This design was run with modified .lib files in place of the original ASAP7 PDK's. Gate delays, capacitances and power were changed (see the excerpt below), so these are not the results of the original ASAP7. The PDK's .lef, .gds and wire RC files are unchanged.

<file path="src/rtl/mixcolumns_seq.sv">
// mixcolumns_seq: iterative AES MixColumns, one column per cycle through a shared column unit, per-block bypass.
// Latency: accept->out_valid is 4 cycles for a mixed block, 0 extra cycles for a bypassed block.
// Backpressure: one block in flight; DONE holds out_state/out_valid until out_ready, in_ready only in IDLE.
//
// Ports:
//   clk, reset           rising-edge clock, asynchronous active-high reset
//   in_valid/in_ready    input handshake; in_state (128b, byte 0 in [127:120]) and in_bypass sampled on accept
//   out_valid/out_ready  output handshake; out_state is the internal state register
//   busy, col_idx        RUN indicator and column currently in the column unit (0 outside RUN)

// transformColumn: one AES MixColumns column in GF(2^8) mod 0x11B.
// Latency: purely combinational.
// Backpressure: none, no state.
module transformColumn (
    input  logic [7:0] in0,
    input  logic [7:0] in1,
    input  logic [7:0] in2,
    input  logic [7:0] in3,
    output logic [7:0] out0,
    output logic [7:0] out1,
    output logic [7:0] out2,
    output logic [7:0] out3
);

    // Multiply by x in GF(2^8); fold the overflow bit back with 0x1B.
    function automatic logic [7:0] xtime(input logic [7:0] b);
        return {b[6:0], 1'b0} ^ (b[7] ? 8'h1b : 8'h00);
    endfunction

    logic [7:0] d0, d1, d2, d3;

    always_comb begin
        d0 = xtime(in0);
        d1 = xtime(in1);
        d2 = xtime(in2);
        d3 = xtime(in3);
        // 3*v is computed as 2*v ^ v.
        out0 = d0 ^ (d1 ^ in1) ^ in2 ^ in3;
        out1 = in0 ^ d1 ^ (d2 ^ in2) ^ in3;
        out2 = in0 ^ in1 ^ d2 ^ (d3 ^ in3);
        out3 = (d0 ^ in0) ^ in1 ^ in2 ^ d3;
    end

endmodule

module mixcolumns_seq #(
    parameter logic BYPASS_EN = 1'b1
) (
    input  logic         clk,
    input  logic         reset,
    input  logic         in_valid,
    output logic         in_ready,
    input  logic [127:0] in_state,
    input  logic         in_bypass,
    output logic         out_valid,
    input  logic         out_ready,
    output logic [127:0] out_state,
    output logic         busy,
    output logic [1:0]   col_idx
);

    typedef enum logic [1:0] {
        IDLE = 2'd0,
        RUN  = 2'd1,
        DONE = 2'd2
    } state_t;

    state_t       state_q;
    state_t       state_d;
    logic [1:0]   col;
    logic [127:0] st;
    logic         byp;

    logic [31:0]  col_word;
    logic [31:0]  mix_word;
    logic         accept;
    logic         mix_en;

    // ------------------------------------------------------------------
    // FSM: state register
    // ------------------------------------------------------------------
    always_ff @(posedge clk or posedge reset) begin
        if (reset) begin
            state_q <= IDLE;
        end else begin
            state_q <= state_d;
        end
    end

    // ------------------------------------------------------------------
    // FSM: next state and decoded outputs (outputs depend on state only)
    // ------------------------------------------------------------------
    always_comb begin
        state_d   = state_q;
        in_ready  = 1'b0;
        out_valid = 1'b0;
        busy      = 1'b0;
        col_idx   = 2'd0;
        case (state_q)
            IDLE: begin
                in_ready = 1'b1;
                if (in_valid) begin
                    state_d = (in_bypass && BYPASS_EN) ? DONE : RUN;
                end
            end
            RUN: begin
                busy    = 1'b1;
                col_idx = col;
                if (col == 2'd3) begin
                    state_d = DONE;
                end
            end
            DONE: begin
                out_valid = 1'b1;
                if (out_ready) begin
                    state_d = IDLE;
                end
            end
            default: begin
                state_d = IDLE;
            end
        endcase
    end

    assign accept = (state_q == IDLE) && in_valid;
    // A bypassed block never enters RUN; qualifying with byp keeps the
    // datapath from touching a block that was flagged pass-through.
    assign mix_en = (state_q == RUN) && !byp;

    // ------------------------------------------------------------------
    // Column select: column c occupies bytes 4c..4c+3, row 0 in the MSB.
    // ------------------------------------------------------------------
    always_comb begin
        col_word = st[127:96];
        case (col)
            2'd0:    col_word = st[127:96];
            2'd1:    col_word = st[95:64];
            2'd2:    col_word = st[63:32];
            2'd3:    col_word = st[31:0];
            default: col_word = st[127:96];
        endcase
    end

    transformColumn u_col (
        .in0  (col_word[31:24]),
        .in1  (col_word[23:16]),
        .in2  (col_word[15:8]),
        .in3  (col_word[7:0]),
        .out0 (mix_word[31:24]),
        .out1 (mix_word[23:16]),
        .out2 (mix_word[15:8]),
        .out3 (mix_word[7:0])
    );

    // ------------------------------------------------------------------
    // State register, column counter, bypass flag
    // ------------------------------------------------------------------
    always_ff @(posedge clk or posedge reset) begin
        if (reset) begin
            st  <= 128'd0;
            col <= 2'd0;
            byp <= 1'b0;
        end else if (accept) begin
            st  <= in_state;
            col <= 2'd0;
            byp <= in_bypass & BYPASS_EN;
        end else if (mix_en) begin
            case (col)
                2'd0:    st[127:96] <= mix_word;
                2'd1:    st[95:64]  <= mix_word;
                2'd2:    st[63:32]  <= mix_word;
                2'd3:    st[31:0]   <= mix_word;
                default: st[127:96] <= mix_word;
            endcase
            // Wraps to 0 after the last column.
            col <= col + 2'd1;
        end
    end

    assign out_state = st;

endmodule

</file>
<file path="config.mk">
export PLATFORM = asap7
export DESIGN_NAME = mixcolumns_seq
export DESIGN_NICKNAME = d
export VERILOG_FILES = /design/src/rtl/mixcolumns_seq.sv
export SDC_FILE = /design/constraint.sdc
export NUM_CORES = 1
export LEC_CHECK = 0
export BUFFER_PORTS_ARGS = -buffer_cell BUFx2_ASAP7_75t_R
export CAP_MARGIN = 10
export CORE_MARGIN = 2.5
export CORE_UTILIZATION = 30
export CORNER = TC
export DETAILED_ROUTE_END_ITERATION = 8
export GPL_ROUTABILITY_DRIVEN = 0
export PLACE_DENSITY = 0.59
export REMOVE_ABC_BUFFERS = 1
export SETUP_SLACK_MARGIN = 15.0
export SYNTH_ARGS = -nofsm -noshare
export SYNTH_HDL_FRONTEND = slang
export SYNTH_HIERARCHICAL = 1
export SYNTH_MINIMUM_KEEP_SIZE = 0
export SYNTH_SLANG_ARGS = --single-unit
export TC_NLDM_LIB_FILES = /design/modified/asap7sc7p5t_AO_RVT_TT_nldm_211120.lib /design/modified/asap7sc7p5t_INVBUF_RVT_TT_nldm_220122.lib /design/modified/asap7sc7p5t_OA_RVT_TT_nldm_211120.lib /design/modified/asap7sc7p5t_SIMPLE_RVT_TT_nldm_211120.lib /design/modified/asap7sc7p5t_SEQ_RVT_TT_nldm_220123.lib
export TNS_END_PERCENT = 5
</file>
<file path="constraint.sdc">
# times in ps, capacitances in fF
create_clock -name clk -period 520 [get_ports clk]
set_clock_uncertainty 15 [all_clocks]
set_input_delay 104 -clock clk [delete_from_list [all_inputs] [get_ports clk]]
set_output_delay 104 -clock clk [all_outputs]
set_load 1 [all_outputs]
</file>
<file path="asap7_excerpts/config.mk">
# Some lines of asap7/config.mk
# The design's config.mk overrides what is set with ?=.
export DONT_USE_CELLS          = *x1p*_ASAP7* *xp*_ASAP7*
export DONT_USE_CELLS          += SDF* ICG*
export IO_PLACER_H             ?= M4
export IO_PLACER_V             ?= M5
export MIN_ROUTING_LAYER       ?= M2
export MIN_CLK_ROUTING_LAYER   ?= M4
export MAX_ROUTING_LAYER       ?= M7
</file>
<file path="asap7_excerpts/tech.lef">
# Some lines of asap7/lef/asap7_tech_1x_201209.lef
LAYER M1
  TYPE ROUTING ;
  DIRECTION VERTICAL ;
  PITCH 0.036 ;
  WIDTH 0.018 ;
END M1
LAYER M2
  TYPE ROUTING ;
  DIRECTION HORIZONTAL ;
  WIDTH 0.018 ;
  PITCH 0.045 0.036 ;
END M2
LAYER M3
  TYPE ROUTING ;
  DIRECTION VERTICAL ;
  PITCH 0.036 ;
  WIDTH 0.018 ;
END M3
LAYER M4
  TYPE ROUTING ;
  DIRECTION HORIZONTAL ;
  PITCH 0.048 ;
  WIDTH 0.024 ;
END M4
LAYER M5
  TYPE ROUTING ;
  DIRECTION VERTICAL ;
  PITCH 0.048 ;
  WIDTH 0.024 ;
END M5
LAYER M6
  TYPE ROUTING ;
  DIRECTION HORIZONTAL ;
  PITCH 0.064 ;
  WIDTH 0.032 ;
END M6
LAYER M7
  TYPE ROUTING ;
  DIRECTION VERTICAL ;
  PITCH 0.064 ;
  WIDTH 0.032 ;
  TYPE ROUTING ;
  DIRECTION VERTICAL ;
END M7
# Some lines of asap7/lef/asap7sc7p5t_28_R_1x_220121a.lef
SITE asap7sc7p5t
  CLASS CORE ;
  SIZE 0.054 BY 0.270 ;
END asap7sc7p5t
</file>
<file path="asap7_excerpts/setRC.tcl">
# Some lines of asap7/setRC.tcl
# Resistance in kohm and capacitance in fF, per um of wire. Final timing uses extracted values instead.
set_layer_rc -layer M2 -resistance 4.62311E-02 -capacitance 1.84542E-01
set_layer_rc -layer M3 -resistance 3.63251E-02 -capacitance 1.53955E-01
set_layer_rc -layer M4 -resistance 2.03083E-02 -capacitance 1.89434E-01
set_layer_rc -layer M5 -resistance 1.93005E-02 -capacitance 1.71593E-01
set_layer_rc -layer M6 -resistance 1.18619E-02 -capacitance 1.76146E-01
set_layer_rc -layer M7 -resistance 1.25311E-02 -capacitance 1.47030E-01
set_wire_rc -signal -resistance 3.23151E-02 -capacitance 1.73323E-01
set_wire_rc -clock -resistance 5.13971E-02 -capacitance 1.44549E-01
</file>
<file path="asap7_excerpts/modified/cells.lib">
/* modified .lib: these are not the original PDK's values */
/* Excerpt of the modified library that the flow read. It holds, for a selection of cell families,
   the type with the most instances after synthesis of run 1. It also covers part of the worst setup
   path after synthesis of run 1. Some of that path's arcs have their delay table, with only the
   index points near the path's slews and loads. Where several tables fit an arc's edges, the
   slowest sets its delay; tables that set no delay on this path are left out. The other tables are
   samples, cut to their first index points. Units and nominal conditions, the same in each file,
   are given once. Everything else is left out. */
/* /design/modified/asap7sc7p5t_AO_RVT_TT_nldm_211120.lib (modified) */
library (asap7sc7p5t_AO_RVT_TT_nldm_211120) {
  delay_model : table_lookup;
  capacitive_load_unit (1,ff);
  leakage_power_unit : "1pW";
  time_unit : "1ps";
  voltage_unit : "1V";
  input_threshold_pct_fall : 50;
  input_threshold_pct_rise : 50;
  nom_voltage : 0.7;
  output_threshold_pct_fall : 50;
  output_threshold_pct_rise : 50;
  slew_lower_threshold_pct_fall : 10;
  slew_lower_threshold_pct_rise : 10;
  slew_upper_threshold_pct_fall : 90;
  slew_upper_threshold_pct_rise : 90;
  lu_table_template (delay_template_7x7_x1) {
    variable_1 : input_net_transition;
    variable_2 : total_output_net_capacitance;
  }
  power_lut_template (power_template_7x7_x1) {
    variable_1 : input_transition_time;
    variable_2 : total_output_net_capacitance;
  }
  cell (AO21x1_ASAP7_75t_R) {
    area : 0.08748;
    leakage_power () {
      value : 214.759;
    }
    pin (Y) {
      direction : output;
      function : "(A1 * A2) + (B)";
      timing () {
        related_pin : "A2";
        timing_sense : positive_unate;
        timing_type : combinational;
        cell_fall (delay_template_7x7_x1) {
          index_1 ("5, 10, 20");
          index_2 ("2.88, 5.76");
          values ( \
            "31.4891, 42.6794", \
            "33.0217, 44.219", \
            "36.6188, 47.8353" \
          );
        }
      }
      internal_power () {
        related_pin : "B";
        when : "(!A1 * !A2)";
        rise_power (power_template_7x7_x1) {
          index_1 ("5, 10, 20");
          index_2 ("0.72, 1.44, 2.88");
          values ( \
            "0.113201, 0.117741, 0.121458", \
            "0.108541, 0.112825, 0.116679", \
            "0.103976, 0.107587, 0.11245" \
          );
        }
      }
    }
    pin (A1) {
      direction : input;
      capacitance : 0.533784;
    }
    pin (A2) {
      direction : input;
      capacitance : 0.547219;
    }
    pin (B) {
      direction : input;
      capacitance : 0.547908;
    }
  }
}
/* /design/modified/asap7sc7p5t_INVBUF_RVT_TT_nldm_220122.lib (modified) */
library (asap7sc7p5t_INVBUF_RVT_TT_nldm_211120) {
  lu_table_template (delay_template_7x7_x1) {
    variable_1 : input_net_transition;
    variable_2 : total_output_net_capacitance;
  }
  cell (BUFx3_ASAP7_75t_R) {
    area : 0.08748;
    leakage_power () {
      value : 382.669;
    }
    pin (Y) {
      direction : output;
      function : "A";
      timing () {
        related_pin : "A";
        timing_sense : positive_unate;
        timing_type : combinational;
        cell_rise (delay_template_7x7_x1) {
          index_1 ("5, 10, 20");
          index_2 ("1.44, 2.88, 5.76");
          values ( \
            "12.5754, 14.5493, 18.0107", \
            "14.0286, 15.9925, 19.4519", \
            "16.7274, 18.6719, 22.108" \
          );
        }
      }
    }
    pin (A) {
      direction : input;
      capacitance : 0.528856;
    }
  }
  cell (INVx1_ASAP7_75t_R) {
    area : 0.04374;
    leakage_power () {
      value : 73.1571;
    }
    pin (Y) {
      direction : output;
      function : "!A";
      timing () {
        related_pin : "A";
        timing_sense : negative_unate;
        timing_type : combinational;
        cell_rise (delay_template_7x7_x1) {
          index_1 ("5, 10, 20");
          index_2 ("0.72, 1.44, 2.88");
          values ( \
            "5.45665, 7.77459, 12.3046", \
            "6.87249, 9.17656, 13.6772", \
            "9.15863, 12.0622, 16.72" \
          );
        }
      }
    }
    pin (A) {
      direction : input;
      capacitance : 0.60133;
    }
  }
}
/* /design/modified/asap7sc7p5t_OA_RVT_TT_nldm_211120.lib (modified) */
library (asap7sc7p5t_OA_RVT_TT_nldm_211120) {
  lu_table_template (delay_template_7x7_x1) {
    variable_1 : input_net_transition;
    variable_2 : total_output_net_capacitance;
  }
  cell (OA21x2_ASAP7_75t_R) {
    area : 0.10206;
    leakage_power () {
      value : 387.652;
    }
    pin (Y) {
      direction : output;
      function : "(A1 * B) + (A2 * B)";
      timing () {
        related_pin : "B";
        timing_sense : positive_unate;
        timing_type : combinational;
        when : "(A1 * !A2)";
        cell_rise (delay_template_7x7_x1) {
          index_1 ("10, 20");
          index_2 ("1.44, 2.88");
          values ( \
            "25.9263, 30.0801", \
            "28.5126, 32.6598" \
          );
        }
      }
    }
    pin (A1) {
      direction : input;
      capacitance : 0.388279;
    }
    pin (A2) {
      direction : input;
      capacitance : 0.409424;
    }
    pin (B) {
      direction : input;
      capacitance : 0.400858;
    }
  }
}
/* /design/modified/asap7sc7p5t_SIMPLE_RVT_TT_nldm_211120.lib (modified) */
library (asap7sc7p5t_SIMPLE_RVT_TT_nldm_211120) {
  lu_table_template (delay_template_7x7_x1) {
    variable_1 : input_net_transition;
    variable_2 : total_output_net_capacitance;
  }
  power_lut_template (power_template_7x7_x1) {
    variable_1 : input_transition_time;
    variable_2 : total_output_net_capacitance;
  }
  cell (AND2x2_ASAP7_75t_R) {
    area : 0.08748;
    leakage_power () {
      value : 199.215;
    }
    pin (Y) {
      direction : output;
      function : "(A * B)";
      timing () {
        related_pin : "A";
        timing_sense : positive_unate;
        timing_type : combinational;
        cell_rise (delay_template_7x7_x1) {
          index_1 ("5, 10");
          index_2 ("1.44, 2.88");
          values ( \
            "25.1156, 29.7469", \
            "26.6812, 31.2986" \
          );
        }
      }
    }
    pin (A) {
      direction : input;
      capacitance : 0.488159;
    }
    pin (B) {
      direction : input;
      capacitance : 0.531585;
    }
  }
  cell (NAND2x1_ASAP7_75t_R) {
    area : 0.08748;
    leakage_power () {
      value : 113.132;
    }
    pin (Y) {
      direction : output;
      function : "(!A) + (!B)";
      timing () {
        related_pin : "A";
        timing_sense : negative_unate;
        timing_type : combinational;
        cell_rise (delay_template_7x7_x1) {
          index_1 ("5, 10, 20");
          index_2 ("0.72, 1.44, 2.88");
          values ( \
            "11.4148, 14.6754, 21.0351", \
            "13.3018, 16.6694, 23.0078", \
            "17.3258, 20.63, 27.0469" \
          );
        }
      }
    }
    pin (A) {
      direction : input;
      capacitance : 0.881263;
    }
    pin (B) {
      direction : input;
      capacitance : 0.881395;
    }
  }
  cell (NOR2x1_ASAP7_75t_R) {
    area : 0.08748;
    leakage_power () {
      value : 101.758;
    }
    pin (Y) {
      direction : output;
      function : "(!A * !B)";
      timing () {
        related_pin : "A";
        timing_sense : negative_unate;
        timing_type : combinational;
        cell_fall (delay_template_7x7_x1) {
          index_1 ("20, 40");
          index_2 ("0.72, 1.44");
          values ( \
            "12.0217, 14.4556", \
            "15.9361, 19.3511" \
          );
        }
      }
    }
    pin (A) {
      direction : input;
      capacitance : 0.991346;
    }
    pin (B) {
      direction : input;
      capacitance : 1.00701;
    }
  }
  cell (OR4x1_ASAP7_75t_R) {
    area : 0.10206;
    leakage_power () {
      value : 122.581;
    }
    pin (Y) {
      direction : output;
      function : "(A) + (B) + (C) + (D)";
      timing () {
        related_pin : "A";
        timing_sense : positive_unate;
        timing_type : combinational;
        cell_rise (delay_template_7x7_x1) {
          index_1 ("5, 10");
          index_2 ("0.72, 1.44, 2.88");
          values ( \
            "9.44755, 11.5935, 15.6696", \
            "10.634, 12.7698, 16.8497" \
          );
        }
      }
    }
    pin (A) {
      direction : input;
      capacitance : 0.608098;
    }
    pin (B) {
      direction : input;
      capacitance : 0.562892;
    }
    pin (C) {
      direction : input;
      capacitance : 0.558733;
    }
    pin (D) {
      direction : input;
      capacitance : 0.578577;
    }
  }
  cell (TIEHIx1_ASAP7_75t_R) {
    area : 0.04374;
    leakage_power () {
      value : 1.70982;
    }
    pin (H) {
      direction : output;
      function : "1";
    }
  }
  cell (XNOR2x2_ASAP7_75t_R) {
    area : 0.16038;
    leakage_power () {
      value : 293.306;
    }
    pin (Y) {
      direction : output;
      function : "(A * B) + (!A * !B)";
      timing () {
        related_pin : "B";
        timing_sense : negative_unate;
        timing_type : combinational;
        when : "!A";
        cell_rise (delay_template_7x7_x1) {
          index_1 ("10, 20, 40");
          index_2 ("1.44, 2.88");
          values ( \
            "25.2768, 28.0651", \
            "27.8139, 30.6233", \
            "32.0186, 34.8255" \
          );
        }
      }
      internal_power () {
        related_pin : "B";
        when : "!A";
        rise_power (power_template_7x7_x1) {
          index_1 ("5, 10, 20");
          index_2 ("1.44, 2.88, 5.76");
          values ( \
            "0.426031, 0.43285, 0.439551", \
            "0.422587, 0.429123, 0.435579", \
            "0.417515, 0.424051, 0.430874" \
          );
        }
      }
    }
    pin (A) {
      direction : input;
      capacitance : 0.885116;
    }
    pin (B) {
      direction : input;
      capacitance : 0.855717;
    }
  }
}
/* /design/modified/asap7sc7p5t_SEQ_RVT_TT_nldm_220123.lib (modified) */
library (asap7sc7p5t_SEQ_RVT_TT_nldm_220123) {
  lu_table_template (delay_template_7x7) {
    variable_1 : input_net_transition;
    variable_2 : total_output_net_capacitance;
  }
  power_lut_template (passive_power_template_7x1) {
    variable_1 : input_transition_time;
  }
  cell (DFFASRHQNx1_ASAP7_75t_R) {
    area : 0.37908;
    leakage_power () {
      value : 657.905;
    }
    pin (QN) {
      direction : output;
      function : "IQN";
      timing () {
        related_pin : "CLK";
        timing_sense : non_unate;
        timing_type : rising_edge;
        cell_rise (delay_template_7x7) {
          index_1 ("5, 10");
          index_2 ("0.72, 1.44, 2.88");
          values ( \
            "35.3873, 38.9661, 44.8511", \
            "36.5774, 40.155, 46.044" \
          );
        }
      }
    }
    pin (CLK) {
      direction : input;
      capacitance : 0.407351;
      internal_power () {
        when : "(!D * !RESETN * !SETN * !QN)";
        rise_power (passive_power_template_7x1) {
          index_1 ("5, 10, 20");
          values ( \
            "0.413872, 0.409367, 0.401803" \
          );
        }
      }
    }
    pin (D) {
      direction : input;
      capacitance : 0.494278;
    }
    pin (RESETN) {
      direction : input;
      capacitance : 0.651015;
    }
    pin (SETN) {
      direction : input;
      capacitance : 0.949916;
    }
    ff (IQN,IQNN) {
      clear : "!SETN";
      clocked_on : "CLK";
      next_state : "!D";
      preset : "!RESETN";
    }
  }
}
</file>
The following results are with the modified .lib, not the original.
-- Word-level counts from Yosys, hierarchy flattened
Cells that the tools add are included.
- reductions and logical operators: 15
- eq/ne operators: 8
- multiplexer cells: 22
- add/sub/neg operators: 1
- bitwise gates (word level): 20
- operators with widths (operator ; count):
    128-bit 2-to-1 mux ; 2
    8-bit bitwise XOR ; 20
    32-bit 2-to-1 mux ; 4
    32-bit case mux with 4 select lines ; 1
    5-bit 2-to-1 mux ; 4
    2-bit 2-to-1 mux ; 7
    2-bit nonzero test ; 5
    2-bit AND reduction ; 4
    2-bit == test (second input constant) ; 3
    2-bit inequality test (second input constant) ; 3
    2-bit case mux with 3 select lines ; 1
    2-bit by 1-bit == test with 1-bit output (second input constant) ; 2
    2-bit logical NOT ; 2
    1-bit 2-to-1 mux ; 3
    3-bit AND reduction ; 1
    2-bit by 1-bit adder with 2-bit output (second input constant) ; 1
    1-bit logical AND ; 2
    1-bit logical NOT ; 1
- register bits: 133
- output and inout port bits: 133
- input port bits: 133

-- Logic depth before layout (Yosys ltp)
Gate-level depths: netlist of run 1.
- word-level depth: 11
- mapped depth: 14

-- Modules after synthesis
The synthesis of run 1 kept the hierarchy.
- by module, submodules not included (module ; times used ; area an instance (um^2) ; sequential area each (um^2) ; cells each):
    mixcolumns_seq ; 1 ; 139.312 ; 50.418 ; 1069
    transformColumn ; 1 ; 18.094 ; 0.000 ; 109

-- Worst setup path after synthesis of run 1
OpenSTA, ideal clock, no wires.
- kind: register -> register
- from: reg col[0]
- to: reg st[87], in the netlist out_state[87]
- stages on the path, launching flop included: 14
- required time: 492.4 ps
- data arrival time: 367.7 ps
- path slack: 124.8 ps
- clock period less this slack: 395.2 ps
- path buffers: 4
- cell sequence: DFFASRHQNx1 BUFx3 BUFx2 BUFx2 NOR2x1 AO21x1 AO21x1 XNOR2x1 XNOR2x2 XNOR2x1 AO21x1 AO211x2 OA21x2 BUFx3
- elaborated cells between the ends (all ways): 16
- those cells by class: 3 x eq/ne; 4 x mux; 6 x bitwise; 3 x reduce/logical
- RTL lines (element ; RTL line ; RTL):
    start, declared ; 70 ; logic [1:0] col;
    start signal, assigned ; 176 ; col <= col + 2'd1;
    2-bit == test (tied with other cells) ; 135 ; case (col)
    32-bit case mux with 4 select lines * ; 135 ;
    named net col_word[15] ; 74 ; logic [31:0] col_word;
    8-bit bitwise XOR * (3 in series) ; 39 ; out1 = in0 ^ d1 ^ (d2 ^ in2) ^ in3;
    named net mix_word[23] ; 75 ; logic [31:0] mix_word;
    32-bit 2-to-1 mux * ; 168 ; case (col)
    128-bit 2-to-1 mux * ; 167 ; end else if (mix_en) begin
    128-bit 2-to-1 mux * ; 163 ; end else if (accept) begin
    end signal, assigned ; 164 ; st <= in_state;
    end signal, assigned ; 170 ; 2'd1: st[95:64] <= mix_word;
    end, declared ; 71 ; logic [127:0] st;
Mark *: on every way through the listed nets, which the timed path passes. The rest lies on a longest branch. The select of a mux whose other input is x is not followed.
A chain may end at the register's enable or synchronous reset.

-- Worst setup path after layout of run 1
- from: reg col[0]
- to: reg st[68], in the netlist out_state[68]
- elaborated cells between the ends (all ways): 18
- those cells by class: 3 x eq/ne; 6 x mux; 6 x bitwise; 3 x reduce/logical
- RTL lines (element ; RTL line ; RTL):
    2-bit == test (tied with other cells) ; 135 ;
    32-bit case mux with 4 select lines * ; 135 ;
    named net col_word[12] ; 74 ;
    8-bit bitwise XOR * (2 in series) ; 41 ; out3 = (d0 ^ in0) ^ in1 ^ in2 ^ d3;
    named net mix_word[4] ; 75 ;
    32-bit 2-to-1 mux * ; 168 ;
    128-bit 2-to-1 mux * ; 167 ;
    128-bit 2-to-1 mux * ; 163 ;
Marks and branches as above.

-- The excerpt's cells in the synthesized netlist of run 1
- cells by type (library cell ; count ; area (um^2)):
    AO21x1 ; 193 ; 16.884
    DFFASRHQNx1 ; 133 ; 50.418
    INVx1 ; 133 ; 5.817
    BUFx3 ; 104 ; 9.098
    OA21x2 ; 66 ; 6.736
    NOR2x1 ; 66 ; 5.774
    XNOR2x2 ; 58 ; 9.302
    AND2x2 ; 35 ; 3.062
    NAND2x1 ; 33 ; 2.887
    OR4x1 ; 2 ; 0.204
    TIEHIx1 ; 1 ; 0.044
    other types (26) ; 354 ; 47.181
    total ; 1178 ; 157.406

-- Cell delays on the worst setup path before layout of run 1
OpenSTA, ideal clock, no wires.
- kind: register -> register
- clock arrival at the launching flip-flop: 0.0 ps
- arcs (library cell ; arc ; edge in and out ; input transition (ps) ; fanout ; load capacitance (fF) ; arc delay (ps) ; arrival at the output (ps)):
    DFFASRHQNx1 ; CLK->QN ; rise->rise ; 0.0 ; 1 ; 0.53 ; 33.2 ; 33.2
    BUFx3 ; A->Y ; rise->rise ; 11.9 ; 9 ; 5.31 ; 19.4 ; 52.7
    BUFx2 ; A->Y ; rise->rise ; 16.2 ; 10 ; 5.88 ; 25.1 ; 77.7
    BUFx2 ; A->Y ; rise->rise ; 24.2 ; 10 ; 9.54 ; 33.0 ; 110.7
    NOR2x1 ; A->Y ; rise->fall ; 37.2 ; 1 ; 0.55 ; 14.6 ; 125.3
    AO21x1 ; B->Y ; fall->fall ; 14.0 ; 1 ; 0.55 ; 25.9 ; 151.3
    AO21x1 ; A2->Y ; fall->fall ; 10.3 ; 4 ; 4.90 ; 41.0 ; 192.2
    XNOR2x1 ; B->Y ; fall->fall ; 42.6 ; 5 ; 5.17 ; 36.3 ; 228.6
    XNOR2x2 ; B->Y ; fall->rise ; 36.3 ; 1 ; 1.37 ; 31.1 ; 259.7
    XNOR2x1 ; B->Y ; rise->rise ; 11.1 ; 4 ; 1.94 ; 20.5 ; 280.2
    AO21x1 ; A1->Y ; rise->rise ; 26.2 ; 1 ; 0.77 ; 24.6 ; 304.8
    AO211x2 ; B->Y ; rise->rise ; 13.7 ; 1 ; 0.40 ; 26.8 ; 331.6
    OA21x2 ; B->Y ; rise->rise ; 10.5 ; 1 ; 0.53 ; 23.4 ; 355.1
    BUFx3 ; A->Y ; rise->rise ; 9.5 ; 1 ; 0.49 ; 12.6 ; 367.7
- data arrival time: 367.7 ps
- required time: 492.4 ps
- path slack: 124.8 ps

The following results are with the modified .lib, not the original.
==> results of run 1 <==
[sequential cells by signal, indices dropped and copies added, names as in the netlist]
register,flops
byp,1
out_state,128
state_q,2
col,2
[critical path: stages, from the launching register on]
cell and delay (ps):
DFFASRHQNx1 74, BUFx6f 35, NAND2x1 28, OA211x2 34, AO21x1 33, XNOR2x2 41, XOR2x2 32, XNOR2x1 25
AO21x1 28, AO211x2 28, OA21x2 25
[worst paths after layout]
path	end	slack (ps)	cells after the start
min	state_q[0]	41	2
max reg2reg	out_state[68]	85	10
min in group asynchronous	out_state[36]	66	2
min reg2reg	out_state[44]	47	2
max in group asynchronous	out_state[54]	333	3
max	out_state[68]	85	10
[cell usage after synthesis, drive strengths merged]
| cell type | n |
|---|---|
| BUF | 197 |
| AO21 | 193 |
| INV | 135 |
| DFFASRHQN | 133 |
| XNOR2 | 101 |
| NOR2 | 66 |
| OA21 | 66 |
| AND2 | 36 |
| NAND2 | 35 |
| AND4 | 33 |
| AO22 | 33 |
| AO211 | 32 |
| AO32 | 32 |
| OA211 | 32 |
| OA22 | 32 |
| XOR2 | 8 |
| AND3 | 3 |
| OR4 | 2 |
| AND5 | 1 |
| AO31 | 1 |
| AOI211 | 1 |
| AOI21 | 1 |
| NAND3 | 1 |
| OAI21 | 1 |
| OAI22 | 1 |
| OR2 | 1 |
| TIEHI | 1 |
[per-layer routing]
| metal | part of all wire | wire length [µm] | global-route usage |
|---|---|---|---|
| M2 | 0.36 | 2010 | 0.180 |
| M3 | 0.45 | 2520 | 0.161 |
| M4 | 0.13 | 733 | 0.0462 |
| M5 | 0.055 | 309 | 0.0300 |
| M6 | 0 | 0 | 0 |
| M7 | 0 | 0 | 0 |
[kinds of logic (layout without fill, tap and decap cells)]
logic type / after synthesis / in the layout
buf+inv: 332 / 465
other cells: 1 / 133
compound gates: 425 / 425
xor+xnor: 109 / 109
flops: 133 / 133
simple gates: 178 / 178
[area by class of cell]
| class | instances | share of cell area |
|---|---|---|
| clock buffer | 23 | 0.0385 |
| clock inverter | 8 | 0.00346 |
| inverter | 135 | 0.0331 |
| multi-input combinational | 712 | 0.462 |
| sequential | 133 | 0.279 |
| tap | 168 | 0.0271 |
| tie | 133 | 0.0321 |
| timing repair buffer | 299 | 0.125 |
[cells in the final DEF, fill, tap and decap left out, types with 4 or more instances in the layout]
master         n
AND2x2        35
AND4x1        32
AO211x2       32
AO21x1       193
AO22x2        30
AO32x1        32
BUFx16f       16
BUFx2        265
BUFx3         27
BUFx6f         7
DFFASRHQNx1  133
INVx1        131
INVx2          4
INVx3          5
NAND2x1       33
NOR2x1        66
OA211x2       32
OA21x2        66
OA22x2        32
TIEHIx1      133
XNOR2x1       43
XNOR2x2       58
XOR2x2         8
[stage by stage]
| step | TNS (ps) | instance area (µm²) |
|---|---|---|
| 2_1_floorplan | -13355 | 146 |
| 3_3_place_gp | 0 | 173 |
| 3_5_place_dp | 0 | 173 |
| 4_1_cts | 0 | 181 |
| 5_1_grt | 0 | 181 |
| 6_report | 0 | 181 |
==> run metrics, run 1 <==
status=completed; clock latency on the worst-skew pair=67 ps; first-pass GRT wire length=7650 µm; register area=50.4 µm²; Area Growth Syn to Fin=15.0%; synthesized instance count=1178; layout cell share with drive strength beyond 1=0.440; I/O pins=266; synthesized-area fraction occupied by adder cells=0; initial drt markers=256; # diodes=0; Slew HR=0.292; H-Tree Depth=4; Slew @ Worst Pin=227 ps; hold slack=40.7 ps; max-capacitance violation count=0; min-delay src=in_bypass; Setup WS post-layout=84.8 ps; Fmax achieved=2300 MHz; wire length per cell=3.46 µm; Setup Viol. Count Final=0; DIE HEIGHT=27.9 µm; Chip Width=27.9 µm; Tmin final=435 ps; Initial Utilization=0.304; share of the synthesized area in the top cell type=0.320; remaining global-route overflow=0; post-synthesis compound-gate area fraction=0.310; Cell variety after synth=37; Crit Path Class=reg2reg; largest net degree at the start of global routing=73; crit start category=flop; Routed WL=5570 µm; FF-to-FF Start=col[0]; mapped cell area=157 µm²; row count=84; top post-synthesis cells by area=DFFASRHQNx1, AO21x1, XNOR2x2; vias=12544; xor/xnor share of the synthesized area=0.115; vias in the first global route=10813; Required @ worst endpoint=550 ps; clk slew on worst S/H paths=10 ps; CTS tree=done; sequential fraction of the synthesis area=0.320; Syn Area/Cell=0.134 µm²; clock buffer count from CTS=17; period utilization=0.837; cts hold-fix bufs=0; die area=779 µm²; GR Util All Layers=0.0850; maximum clock insertion buffer count=2; Root Driver=BUFx8; Multi-input gate area=83.6 µm²; largest family of logic cells by synthesized area=compound AO/OA/AOI/OAI gates; crit path max fanout=37; RSZ-0062 raised after global routing=no; Hold Vio Cnt, Final=0; post-cts resize count=0; crit path from=col[0]; PortBufs=265; 1st-pass router iterations=5; type of the tightest min-delay check=in2reg; Max Slew Vio Count=0; leading area contributor after synthesis=DFFASRHQNx1; post-layout util=0.349; Yosys warnings=33; Simple-Gate Fraction of Synth Area=0.106; vias per inst=7.79; Seq cells post-synth=133; DP Cell Count=1580; post-CTS setup buffer count=0; non-filler instance count after layout=1611; core footprint=518 µm²; critical path endpoint category=flop; pre-CTS setup slack=96.5 ps; CTS sink cnt=133; CP arrival=465 ps; number of remaining DRC errors=0; HPWL Detailed=4010 µm; ANT nets after route=0; fin nets=1564; fill count=2593
Power of run 1 is not shown: default switching activity piles up to over one toggle a cycle in this logic, so the estimate is an artifact.
==> run 2: changes to the inputs <==
- PLACE_DENSITY: 0.59 -> 0.6
- clock period: 520 -> 400 ps (I/O delays scaled with it)
The following results are with the modified .lib, not the original.
==> run metrics, run 2 (synthesis results as in run 1) <==
clock latency on the worst-skew pair=63 ps (-4 ps); Slew @ Worst Pin=212 ps (-14.8 ps); DIE HEIGHT=27.9 µm (unchanged); vias=12410 (-1.1%); clk slew on worst S/H paths=10 ps (about the same); first-pass GRT wire length=7500 µm (-1.9%); Routed WL=5430 µm (-2.6%); vias in the first global route=10946 (+1.2%); row count=84 (unchanged); Tmin final=379 ps (-56.0 ps); max-capacitance violation count=0 (unchanged); wire length per cell=3.30 µm (-4.5%); 1st-pass router iterations=4 (-1); type of the tightest min-delay check=in2reg; Hold Vio Cnt, Final=0 (unchanged); clock buffer count from CTS=17 (unchanged); HPWL Detailed=4060 µm (+1.4%); largest net degree at the start of global routing=74 (+1.4%); Max Slew Vio Count=0 (unchanged); most common cell after layout, fill and taps aside=BUFx2; # diodes=0 (unchanged); number of remaining DRC errors=0 (unchanged); CP arrival=418 ps (-48 ps); critical path endpoint category=flop; hold path depth=2 (unchanged); RSZ-0062 raised after global routing=yes; maximum clock insertion buffer count=2 (unchanged); Worst R2R End=out_state[17]; Root Driver=BUFx8; crit start category=flop; FF-to-FF Start=col[0]; layout cell share with drive strength beyond 1=0.468 (+0.0284); crit path max fanout=25 (-32%); Chip Width=27.9 µm (unchanged); min-delay src=in_bypass; ANT nets after route=0 (unchanged); vias per inst=7.55 (-3.0%); design area=184 µm² (+1.9%); status=completed; Placed Area=175 µm² (+0.86%); fin nets=1595 (+2.0%); Hold Path Sink=state_q[0]; R2R cell count=11 (+1); GR Util All Layers=0.0826 (-0.00238); Required @ worst endpoint=439 ps (-112 ps); Initial Utilization=0.304 (unchanged); Crit Path Class=reg2reg; I/O pins=266 (unchanged); reg2reg setup slack=21 ps (-64 ps); CTS tree=done; CTS sink cnt=133 (unchanged); Fmax achieved=2640 MHz (+15%); Setup Viol. Count Final=0 (unchanged); Slew HR=0.338 (+0.0463); period utilization=0.948 (+0.111); PortBufs=265 (unchanged); initial drt markers=337 (+32%); remaining global-route overflow=0 (unchanged); die area=779 µm² (unchanged); cts hold-fix bufs=0 (unchanged); core footprint=518 µm² (unchanged); H-Tree Depth=4 (unchanged); post-layout util=0.356 (+0.00673); max reg flops=128 (unchanged); most frequent cells in the layout=BUFx2, AO21x1, DFFASRHQNx1, TIEHIx1, INVx1; Area Growth Syn to Fin=17.2%
run 2: cell count changes in the layout (fill, tap and decap cells not counted), moves of 4 or more:
| cell | change |
|---|---|
| AO21x1 | -24 |
| BUFx3 | +23 |
| BUFx6f | +5 |
| INVx2 | +4 |
| AO21x2 | +24 |
| INVx3 | -4 |
run 2: metrics by stage:
step	hold slack, ps	std cells	setup TNS, ps	worst slack (ps)
global placement	46.0	1595	0	12.6
detailed placement	46.0	1595	0	9.58
CTS	16.5	1627	0	12.9
finish	20.6	1643	0	20.8
global route	16.4	1643	0	13.3
floorplan	42.9	1113	-29431	-239
run 2: how the worst max path moves through the flow:
| stage | start | end | slack [ps] | cells past startpoint |
|---|---|---|---|---|
| 2_1_floorplan | col[0] | out_state[100] | -239 | 3 |
| 3_3_place_gp | col[0] | out_state[12] | 13 | 11 |
| 3_5_place_dp | col[0] | out_state[1] | 10 | 11 |
| 4_1_cts | col[0] | out_state[67] | 13 | 11 |
| 5_1_grt | col[0] | out_state[1] | 13 | 11 |
| 6_report | col[0] | out_state[17] | 21 | 11 |
run 2: layer usage:
metal  wire (µm)  track usage  up-vias
M2          1900        0.172     6996
M6             0            0        0
M3          2440        0.155      950
M1             -            -     4274
M4           796       0.0480      190
M5           295       0.0310        0
M7             0            0        -
run 2: what timing repair did:
| action | 4_1_cts | 5_1_grt |
|---|---|---|
| resized for setup | 8 | 26 |
| gates cloned | 0 | 0 |
| setup endpoints to repair | 23 | 62 |
| pin swaps | 0 | 4 |
| setup buffers | 0 | 16 |
run 2: worst max-delay path, stage by stage, from the launching register on:
cell and delay (ps):
DFFASRHQNx1 43, BUFx6f 21, BUFx12f 20, NAND2x1 11, OA211x2 40, AO21x2 39
XNOR2x2 28, XNOR2x2 33, XNOR2x1 25, AND2x2 32, AO21x1 27, OA21x2 27
run 2: cell type report:
| class | instances | area, µm² |
|---|---|---|
| tie | 133 | 5.82 |
| tap | 168 | 4.90 |
| timing repair buffer | 330 | 26.2 |
| clock inverter | 7 | 0.437 |
| clock buffer | 25 | 6.75 |
| sequential | 133 | 50.4 |
| inverter | 135 | 6.01 |
| multi-input combinational | 712 | 83.9 |
| fill | 2550 | 334 |
Power of run 2 is left out for the same reason.
==> run 3: changes to the inputs <==
- CORE_ASPECT_RATIO: default -> 2
The following results are with the modified .lib, not the original.
==> run metrics, run 3 (synthesis results as in run 1) <==
row count=119 (+42%); I/O pins=266 (unchanged); fin nets=1598 (+0.19%); vias in the first global route=11162 (+2.0%); Area Growth Syn to Fin=19.0%; Crit Path Class=reg2reg; maximum clock insertion buffer count=2 (unchanged); vias=12320 (-0.73%); max-capacitance violation count=0 (unchanged); Slowest cell on crit path=DFFASRHQNx1; ANT nets after route=0 (unchanged); Setup WS post-layout=20.9 ps (+0.161 ps); DIE HEIGHT=37.4 µm (+34%); M4 routed WL=628 µm (-21%); Fmax achieved=2640 MHz (about the same); GR Util All Layers=0.0818 (-0.000759); clk slew on worst S/H paths=10 ps (about the same); core footprint=519 µm² (+0.14%); Chip Width=21.2 µm (-24%); CTS tree=done; clock latency on the worst-skew pair=65 ps (+3 ps); most frequent cells in the layout=BUFx2, AO21x1, DFFASRHQNx1, TIEHIx1, INVx1; RSZ-0062 raised after global routing=yes; CTS sink cnt=133 (unchanged); WL M2=1720 µm (-9.5%); crit path max fanout=23 (-8.0%); Root Driver=BUFx8; wire length per cell=3.24 µm (-1.9%); crit start category=flop; PortBufs=265 (unchanged); vias per inst=7.18 (-4.9%); CP arrival=409 ps (-9 ps); hold slack=20.1 ps (-0.491 ps); 1st-pass router iterations=4 (unchanged); layout cell share with drive strength beyond 1=0.467 (-0.00163); Setup Viol. Count Final=0 (unchanged); Routed WL=5560 µm (+2.5%); Cell Chain, Critical Path=BUFx6f > BUFx12f > OA211x2 > AO21x2 > XNOR2x1 > XOR2x2 > XNOR2x1 > AO21x1 > AO211x2 > OA21x2; critical path endpoint category=flop; # diodes=0 (unchanged); die area=793 µm² (+1.8%); pre-CTS setup slack=1.77 ps (-7.81 ps); Initial Utilization=0.303 (-0.000418); Buf/Inv on CP=2 (unchanged); number of remaining DRC errors=0 (unchanged); M3 Wirelength=2890 µm (+19%); initial drt markers=271 (-20%); Slew @ Worst Pin=177 ps (-34.2 ps); cts hold-fix bufs=0 (unchanged); Slew HR=0.445 (+0.107); Max Slew Vio Count=0 (unchanged); max reg flops=128 (unchanged); Worst path top cell family by delay=compound AO/OA/AOI/OAI gates; H-Tree Depth=4 (unchanged); Hold Vio Cnt, Final=0 (unchanged); crit-path most repeated cell=XNOR2x1; first-pass GRT wire length=7670 µm (+2.3%); period utilization=0.948 (about the same); slowest stage delay, CP=49 ps (+5 ps); status=completed; HPWL Detailed=4200 µm (+3.2%); remaining global-route overflow=0 (unchanged); type of the tightest min-delay check=in2reg; Tmin final=379 ps (-0.161 ps); clock buffer count from CTS=17 (unchanged); most common cell after layout, fill and taps aside=BUFx2; largest net degree at the start of global routing=55 (-26%); Required @ worst endpoint=430 ps (-9 ps)
run 3: metal layers:
layer  vias to the layer above  track usage  part of all wire
M7                           -            0                 0
M6                           0            0                 0
M2                        7022        0.146              0.31
M3                         848        0.180              0.52
M1                        4282            -                 -
M5                           4       0.0338             0.058
M4                         164       0.0372              0.11
run 3: metrics by stage:
| stage | TNS, ps | instances | utilization | cell area (µm²) |
|---|---|---|---|---|
| CTS | 0 | 1701 | 0.357 | 185 |
| detailed placement | 0 | 1665 | 0.342 | 177 |
| global placement | 0 | 1665 | 0.342 | 177 |
| floorplan | -29431 | 1113 | - | 146 |
| global route | 0 | 1716 | 0.361 | 187 |
| finish | 0 | 1716 | 0.361 | 187 |
run 3: final cells by class:
cell class	count	area, µm²
clock inverters	9	0.671
clock buffers	23	6.88
flip-flops and latches	133	50.4
inverters	135	6.01
well taps	238	6.94
fillers	2551	331
repair buffers	333	26.7
tie cells	133	5.82
multi-input cells	712	83.8
run 3: final timing paths:
kind,startpoint,endpoint,depth (start not counted),slack (ps)
setup / recovery,col[0],out_state[84],10,21
hold / removal,in_bypass,state_q[0],2,20
setup reg to reg,col[0],out_state[84],10,21
hold reg to reg,out_state[44],out_state[44],2,46
max in group asynchronous,reset,out_state[8],3,220
min in group asynchronous,reset,out_state[109],2,26
run 3: worst reg2reg max path, stage by stage, from the launching register on:
cell,delay [ps]
DFFASRHQNx1,49
BUFx6f,23
BUFx12f,22
OA211x2,37
AO21x2,44
XNOR2x1,34
XOR2x2,39
XNOR2x1,23
AO21x1,26
AO211x2,27
OA21x2,24
run 3: timing repair:
item                                    in CTS  in global routing
pin swaps                                    2                  5
endpoints found under the setup margin      31                 61
hold endpoints to repair                     0                  0
setup buffers                                4                 15
gates resized for setup                      1                 24
Power of run 3 is left out for the same reason.
